### src/rtl/stepper_phase_driver_if.sv
// Move-command handshake between the command source and the stepper driver.
`timescale 1ns/1ps
interface stepper_phase_driver_if #(
    parameter int STEP_W = 16
);
    logic              cmd_valid;
    logic              cmd_ready;
    logic [STEP_W-1:0] cmd_steps;
    logic              cmd_dir;

    modport master (output cmd_valid, output cmd_steps, output cmd_dir, input cmd_ready);
    modport slave  (input cmd_valid, input cmd_steps, input cmd_dir, output cmd_ready);
endinterface

### src/rtl/stepper_phase_driver.sv
// Unipolar 4-wire stepper driver: turns divider ticks into coil phase patterns,
// runs counted moves from a valid/ready command port, tracks signed position.
`timescale 1ns/1ps
module stepper_phase_driver #(
    parameter int STEP_W = 16,
    parameter int POS_W  = 16
) (
    input  logic                 clock,
    input  logic                 reset,      // async, active low
    input  logic                 step_tick,
    input  logic                 enable,
    input  logic                 half_step,
    input  logic                 abort,
    stepper_phase_driver_if.slave cmd,
    output logic [3:0]           coil,
    output logic                 busy,
    output logic                 done,
    output logic [POS_W-1:0]     position
);

    typedef enum logic [1:0] {IDLE, RUN, DONE} state_t;

    state_t            state_q, state_d;
    logic [2:0]        idx_q, idx_d;
    logic [STEP_W-1:0] rem_q, rem_d;
    logic              dir_q, dir_d;
    logic [POS_W-1:0]  pos_q, pos_d;
    logic [3:0]        coil_q, coil_d;
    logic              busy_q, busy_d;
    logic              done_q, done_d;
    logic              ready_q, ready_d;
    logic              counted;

    // Half-step phase table; full-step uses the odd (two-coil) entries.
    function automatic logic [3:0] phase_pat(input logic [2:0] i);
        case (i)
            3'd0:    phase_pat = 4'b1000;
            3'd1:    phase_pat = 4'b1100;
            3'd2:    phase_pat = 4'b0100;
            3'd3:    phase_pat = 4'b0110;
            3'd4:    phase_pat = 4'b0010;
            3'd5:    phase_pat = 4'b0011;
            3'd6:    phase_pat = 4'b0001;
            default: phase_pat = 4'b1001;
        endcase
    endfunction

    // Next table index; full-step snaps an even index onto the odd sequence.
    function automatic logic [2:0] next_idx(input logic [2:0] i, input logic fwd,
                                            input logic half);
        logic [2:0] base;
        base = i | 3'd1;
        if (half) next_idx = fwd ? i + 3'd1 : i - 3'd1;
        else      next_idx = fwd ? base + 3'd2 : base - 3'd2;
    endfunction

    // Next-state and registered-output computation for the move FSM.
    always_comb begin
        state_d = state_q;
        idx_d   = idx_q;
        rem_d   = rem_q;
        dir_d   = dir_q;
        pos_d   = pos_q;
        busy_d  = busy_q;
        done_d  = 1'b0;
        ready_d = 1'b0;
        counted = (state_q == RUN) && step_tick && enable && !abort;
        case (state_q)
            IDLE: begin
                busy_d  = 1'b0;
                ready_d = 1'b1;
                if (cmd.cmd_valid && ready_q) begin
                    rem_d   = cmd.cmd_steps;
                    dir_d   = cmd.cmd_dir;
                    ready_d = 1'b0;
                    if (cmd.cmd_steps == '0) begin
                        state_d = DONE;
                        done_d  = 1'b1;
                    end else begin
                        state_d = RUN;
                        busy_d  = 1'b1;
                    end
                end
            end
            RUN: begin
                busy_d = 1'b1;
                // Abort beats a coincident tick: that tick is not stepped.
                if (abort) begin
                    state_d = DONE;
                    done_d  = 1'b1;
                    busy_d  = 1'b0;
                end else if (counted) begin
                    idx_d = next_idx(idx_q, dir_q, half_step);
                    rem_d = rem_q - STEP_W'(1);
                    pos_d = dir_q ? pos_q + POS_W'(1) : pos_q - POS_W'(1);
                    if (rem_q == STEP_W'(1)) begin
                        state_d = DONE;
                        done_d  = 1'b1;
                        busy_d  = 1'b0;
                    end
                end
            end
            default: begin
                // One-cycle DONE; ready comes back one cycle after IDLE is re-entered.
                state_d = IDLE;
                busy_d  = 1'b0;
            end
        endcase
        // Coils follow the new index (holding torque in IDLE) unless de-energised.
        coil_d = enable ? phase_pat(idx_d) : 4'b0000;
    end

    // State and output registers.
    always_ff @(posedge clock or negedge reset) begin
        if (!reset) begin
            state_q <= IDLE;
            idx_q   <= '0;
            rem_q   <= '0;
            dir_q   <= 1'b0;
            pos_q   <= '0;
            coil_q  <= '0;
            busy_q  <= 1'b0;
            done_q  <= 1'b0;
            ready_q <= 1'b0;
        end else begin
            state_q <= state_d;
            idx_q   <= idx_d;
            rem_q   <= rem_d;
            dir_q   <= dir_d;
            pos_q   <= pos_d;
            coil_q  <= coil_d;
            busy_q  <= busy_d;
            done_q  <= done_d;
            ready_q <= ready_d;
        end
    end

    assign cmd.cmd_ready = ready_q;
    assign coil          = coil_q;
    assign busy          = busy_q;
    assign done          = done_q;
    assign position      = pos_q;

endmodule

### src/flat_wrapper.sv
// flat-port wrapper written by rule: the top's interface ports become plain ports
module stepper_phase_driver_flat 
#(
    parameter int STEP_W = 16,
    parameter int POS_W  = 16
)
  (clock, reset, step_tick, enable, half_step, abort, coil, busy, done, position, cmd_cmd_valid, cmd_cmd_steps, cmd_cmd_dir, cmd_cmd_ready);
  stepper_phase_driver_if #(.STEP_W(STEP_W)) cmd_i ();
  input  logic clock;
  input  logic reset;
  input  logic step_tick;
  input  logic enable;
  input  logic half_step;
  input  logic abort;
  output logic [3:0] coil;
  output logic busy;
  output logic done;
  output logic [POS_W-1:0] position;
  input wire logic [$bits(cmd_i.cmd_valid)-1:0] cmd_cmd_valid;
  input wire logic [$bits(cmd_i.cmd_steps)-1:0] cmd_cmd_steps;
  input wire logic [$bits(cmd_i.cmd_dir)-1:0] cmd_cmd_dir;
  output wire logic [$bits(cmd_i.cmd_ready)-1:0] cmd_cmd_ready;
  assign cmd_i.cmd_valid = cmd_cmd_valid;
  assign cmd_i.cmd_steps = cmd_cmd_steps;
  assign cmd_i.cmd_dir = cmd_cmd_dir;
  assign cmd_cmd_ready = cmd_i.cmd_ready;
  stepper_phase_driver #(.STEP_W(STEP_W), .POS_W(POS_W)) u_core (.clock(clock), .reset(reset), .step_tick(step_tick), .enable(enable), .half_step(half_step), .abort(abort), .cmd(cmd_i), .coil(coil), .busy(busy), .done(done), .position(position));
endmodule
### config.mk
export PLATFORM = ihp-sg13g2
export DESIGN_NAME = stepper_phase_driver_flat
export DESIGN_NICKNAME = d
export VERILOG_FILES = /design/src/rtl/stepper_phase_driver_if.sv /design/src/rtl/stepper_phase_driver.sv /design/src/flat_wrapper.sv
export SDC_FILE = /design/constraint.sdc
export NUM_CORES = 1
export LEC_CHECK = 0
export ABC_CLOCK_PERIOD_IN_PS = 2200
export BUFFER_PORTS_ARGS = -buffer_cell sg13g2_buf_2
export CAP_MARGIN = 20
export CORE_UTILIZATION = 60
export CTS_CLUSTER_SIZE = 8
export DETAILED_ROUTE_END_ITERATION = 10
export GPL_ROUTABILITY_DRIVEN = 0
export PLACE_DENSITY = 0.86
export SLEW_MARGIN = 20
export SYNTH_ARGS = -nofsm -noshare
export SYNTH_HDL_FRONTEND = slang
export SYNTH_SLANG_ARGS = --single-unit
### constraint.sdc
create_clock -name clock -period 2.2 [get_ports clock]
set_clock_uncertainty 0.1 [all_clocks]
set_input_delay 0.44 -clock clock [delete_from_list [all_inputs] [get_ports clock]]
set_output_delay 0.44 -clock clock [all_outputs]
set_load 0.02 [all_outputs]
==> flow_metrics.py <==
metrics = {
    "outcome": {
        "outcome": "completed",
    },
    "die": {
        "die_x_um": 121,
        "pin_count": 47,
        "fp.dieH_um": 121,
        "tapCellCount": 0,
        "dieArea_um2": 14700,
        "core_area_um2": 7150,
        "num_rows": 22,
        "start_util_pct": 62.5,
    },
    "setup_path": {
        "r2r_start": "u_core.dir_q",
        "worstSetupStartpoint": "u_core.dir_q",
        "crit_arrival_ns": 1.57,
        "r2r_slack_ns": 0.65,
        "reg2regPathDepth": 7,
        "startpoint_type": "register",
        "crit_required_ns": 2.21,
        "worstSetupEndpointType": "register",
        "path_max_fanout": 8,
        "worstSetupPathType": "reg2reg",
        "rr_endpoint": "u_core.position[15]",
    },
    "cells_and_area": {
        "multiInputGateArea_um2": 2090,
        "final_cell_mix": "buf_2 (46), dfrbpq_1 (45), o21ai_1 (34), inv_1 (21)",
        "ff_latch_area_um2": 2200,
        "synthToLayoutAreaGrowth_pct": 14.2,
        "fin_util_pct": 71.4,
        "fillers": 359,
        "fin_nets": 364,
        "diodes": 0,
        "drive_gt1_share_pct": 19.4,
        "final_common_cell": "buf_2",
    },
    "global_route": {
        "first_global_vias": 2151,
        "track_usage_pct": 7.60,
        "grt_pass1_wl_um": 12700,
        "grt.overflow.total": 0,
        "grt_max_degree": 9,
        "antenna_found_initial": 0,
    },
    "power": {
        "clock_power_share_pct": 11.6,
        "ir_drop_mv": 8.84,
        "p_comb_share_pct": 28.2,
        "p_total_w": 0.00287,
        "powerDensity_nw_per_um2": 563,
        "sw_frac_of_total_pct": 29.7,
        "p_int_w": 0.00202,
        "p_leak_nw": 151,
        "power_switching_w": 0.000852,
        "pwr-share-seq_pct": 60.2,
    },
    "placement": {
        "place.port_buffers": 46,
        "pre_cts_ws_ns": 0.497,
        "hpwl_um": 6110,
    },
    "clocking": {
        "holdBufCountCts": 0,
        "clk_latency_ns": 0.23,
        "clock-sinks": 45,
        "cts_setup_buffers": 0,
        "cts-resized-gates": 0,
        "cts_tree": "done",
        "cts_root_buf": "buf_4",
        "cts_made_buffers": 9,
        "htree_levels": 3,
        "clkSlewWorstSetupHoldPaths_ns": 0.04,
        "cts.path.max_buffers": 2,
    },
    "routing": {
        "via_per_inst": 6.16,
        "ant_nets": 0,
        "drtPass1Iterations": 4,
        "wl_metal3_um": 3300,
        "wirelength_um": 7730,
        "drtIter0Drc": 134,
        "wl_per_cell_um": 22.7,
        "wl_metal2_um": 4340,
        "vias": 2099,
        "drc": 0,
        "wl_metal4_um": 94,
        "highest_layer": "Metal4",
    },
    "flow_run": {
        "drv_cap": 0,
    },
    "synthesis": {
        "yosys_register_bits": 45,
        "syn_nets": 296,
        "synth_warnings": 1,
        "synth.distinct_cells": 31,
        "ys.flop_type": "dfrbpq_1",
        "synth-simple-area-share_pct": 23.7,
        "yosys-top-cells-area": "dfrbpq_1 (49%), o21ai_1 (6.9%), xnor2_1 (4.2%), a21oi_1 (3.3%), mux2_1 (3.3%)",
        "synth_area_um2": 4470,
        "synth_compound_area_share_pct": 13.0,
        "netlist_instances": 272,
        "synth_comb_area_leader": "simple AND/OR/NAND/NOR gates",
        "synthMuxAreaShare_pct": 3.25,
        "synth_area_per_cell_um2": 16.4,
        "synth_top_area_share_pct": 49.4,
        "synth_top_cell_by_area": "dfrbpq_1",
        "synthXorXnorAreaFrac_pct": 6.83,
        "yosysSeqAreaShare_pct": 49.4,
    },
    "sta": {
        "layout_setup_ws_ns": 0.646,
        "worst_pin_slew_ns": 0.303,
        "rsz0062_at_grt": "false",
        "min_period_over_period_pct": 70.6,
        "fin_crit_ns": 1.55,
        "maxSlewViolCount": 0,
        "relSlewSlack_pct": 87.9,
        "finalHoldViolCount": 0,
        "fin_tns_setup_ns": 0,
        "setup_viol": 0,
        "whs_ns": 0.189,
        "drv_fanout": 0,
        "fmax_mhz": 643,
    },
    "hold_path": {
        "min_delay_worst_endpoint": "u_core.rem_q[11]",
        "hold_path.class": "reg2reg",
        "min_from": "u_core.rem_q[11]",
        "whs_path_depth": 2,
    },
}
==> worst max-delay path by stage <==
stage                           to  slack [ns]  cells after the start
6_report       u_core.position[15]        0.65                      7
5_1_grt        u_core.position[15]        0.53                      7
4_1_cts        u_core.position[15]        0.64                      7
3_5_place_dp        u_core.coil[1]        0.50                      8
3_3_place_gp        u_core.coil[1]        0.57                      8
2_1_floorplan  u_core.position[15]        0.78                      5
==> routing by layer <==
| layer | track usage, % | up-vias |
|---|---|---|
| Metal2 | 20.3 | 941 |
| Metal1 | - | 1134 |
| Metal3 | 11.2 | 24 |
| Metal5 | 0 | - |
| Metal4 | 0 | 0 |
==> cell usage after synthesis, types with 3 or more instances <==
cell       n
inv_1     18
xor2_1     8
nor3_1    11
o21ai_1   34
dfrbpq_1  45
nor4_2     3
nor4_1    12
nand4_1    5
buf_1      6
nand2b_1   4
a22oi_1    9
and4_1     3
nand3_1   14
and3_1     3
mux2_1     8
nor2_1    17
nand2_1   19
and2_1     8
xnor2_1   13
a21oi_1   16
==> cell families after synthesis <==
group / count (synthesis)
mux: 8
compound gates: 61
xor+xnor: 21
buf+inv: 27
flops: 45
simple gates: 110
==> critical path, cell delays in order (launching register included) <==
cell and delay, ns:
dfrbpq_1 0.23, buf_1 0.17, nor4_2 0.21, and4_1 0.24, nand3_1 0.13, or2_1 0.14, mux2_1 0.12, xnor2_1 0.09
==> power groups by stage <==
stage          combinational (W)  sequential [W]  clock [W]
2_1_floorplan           0.000513         0.00176          0
3_3_place_gp            0.000782         0.00173          0
3_5_place_dp            0.000809         0.00174          0
4_1_cts                 0.000810         0.00173   0.000339
5_1_grt                 0.000904         0.00177   0.000371
6_report                0.000811         0.00173   0.000332
==> sequential cells by signal, indices dropped and copies added, names as in the netlist <==
name	flops
u_core.done	1
u_core.cmd.cmd_ready	1
u_core.state_q	2
u_core.idx_q	3
u_core.dir_q	1
u_core.position	16
u_core.rem_q	16
u_core.busy	1
u_core.coil	4
==> per-stage QoR <==
step	std cells	cell area [µm²]
3_3_place_gp	329	4950
4_1_cts	341	5100
6_report	341	5100
2_1_floorplan	272	4470
5_1_grt	341	5100
3_5_place_dp	329	4950
==> cell type report <==
cell class                 instances  share of cell area (%)
clock buffer                       9                    2.56
sequential                        45                    43.2
clock inverter                     3                   0.320
multi-input combinational        200                    40.9
inverter                          19                    2.06
timing repair buffer              65                    10.9
Power figures use the tool's default switching activity.
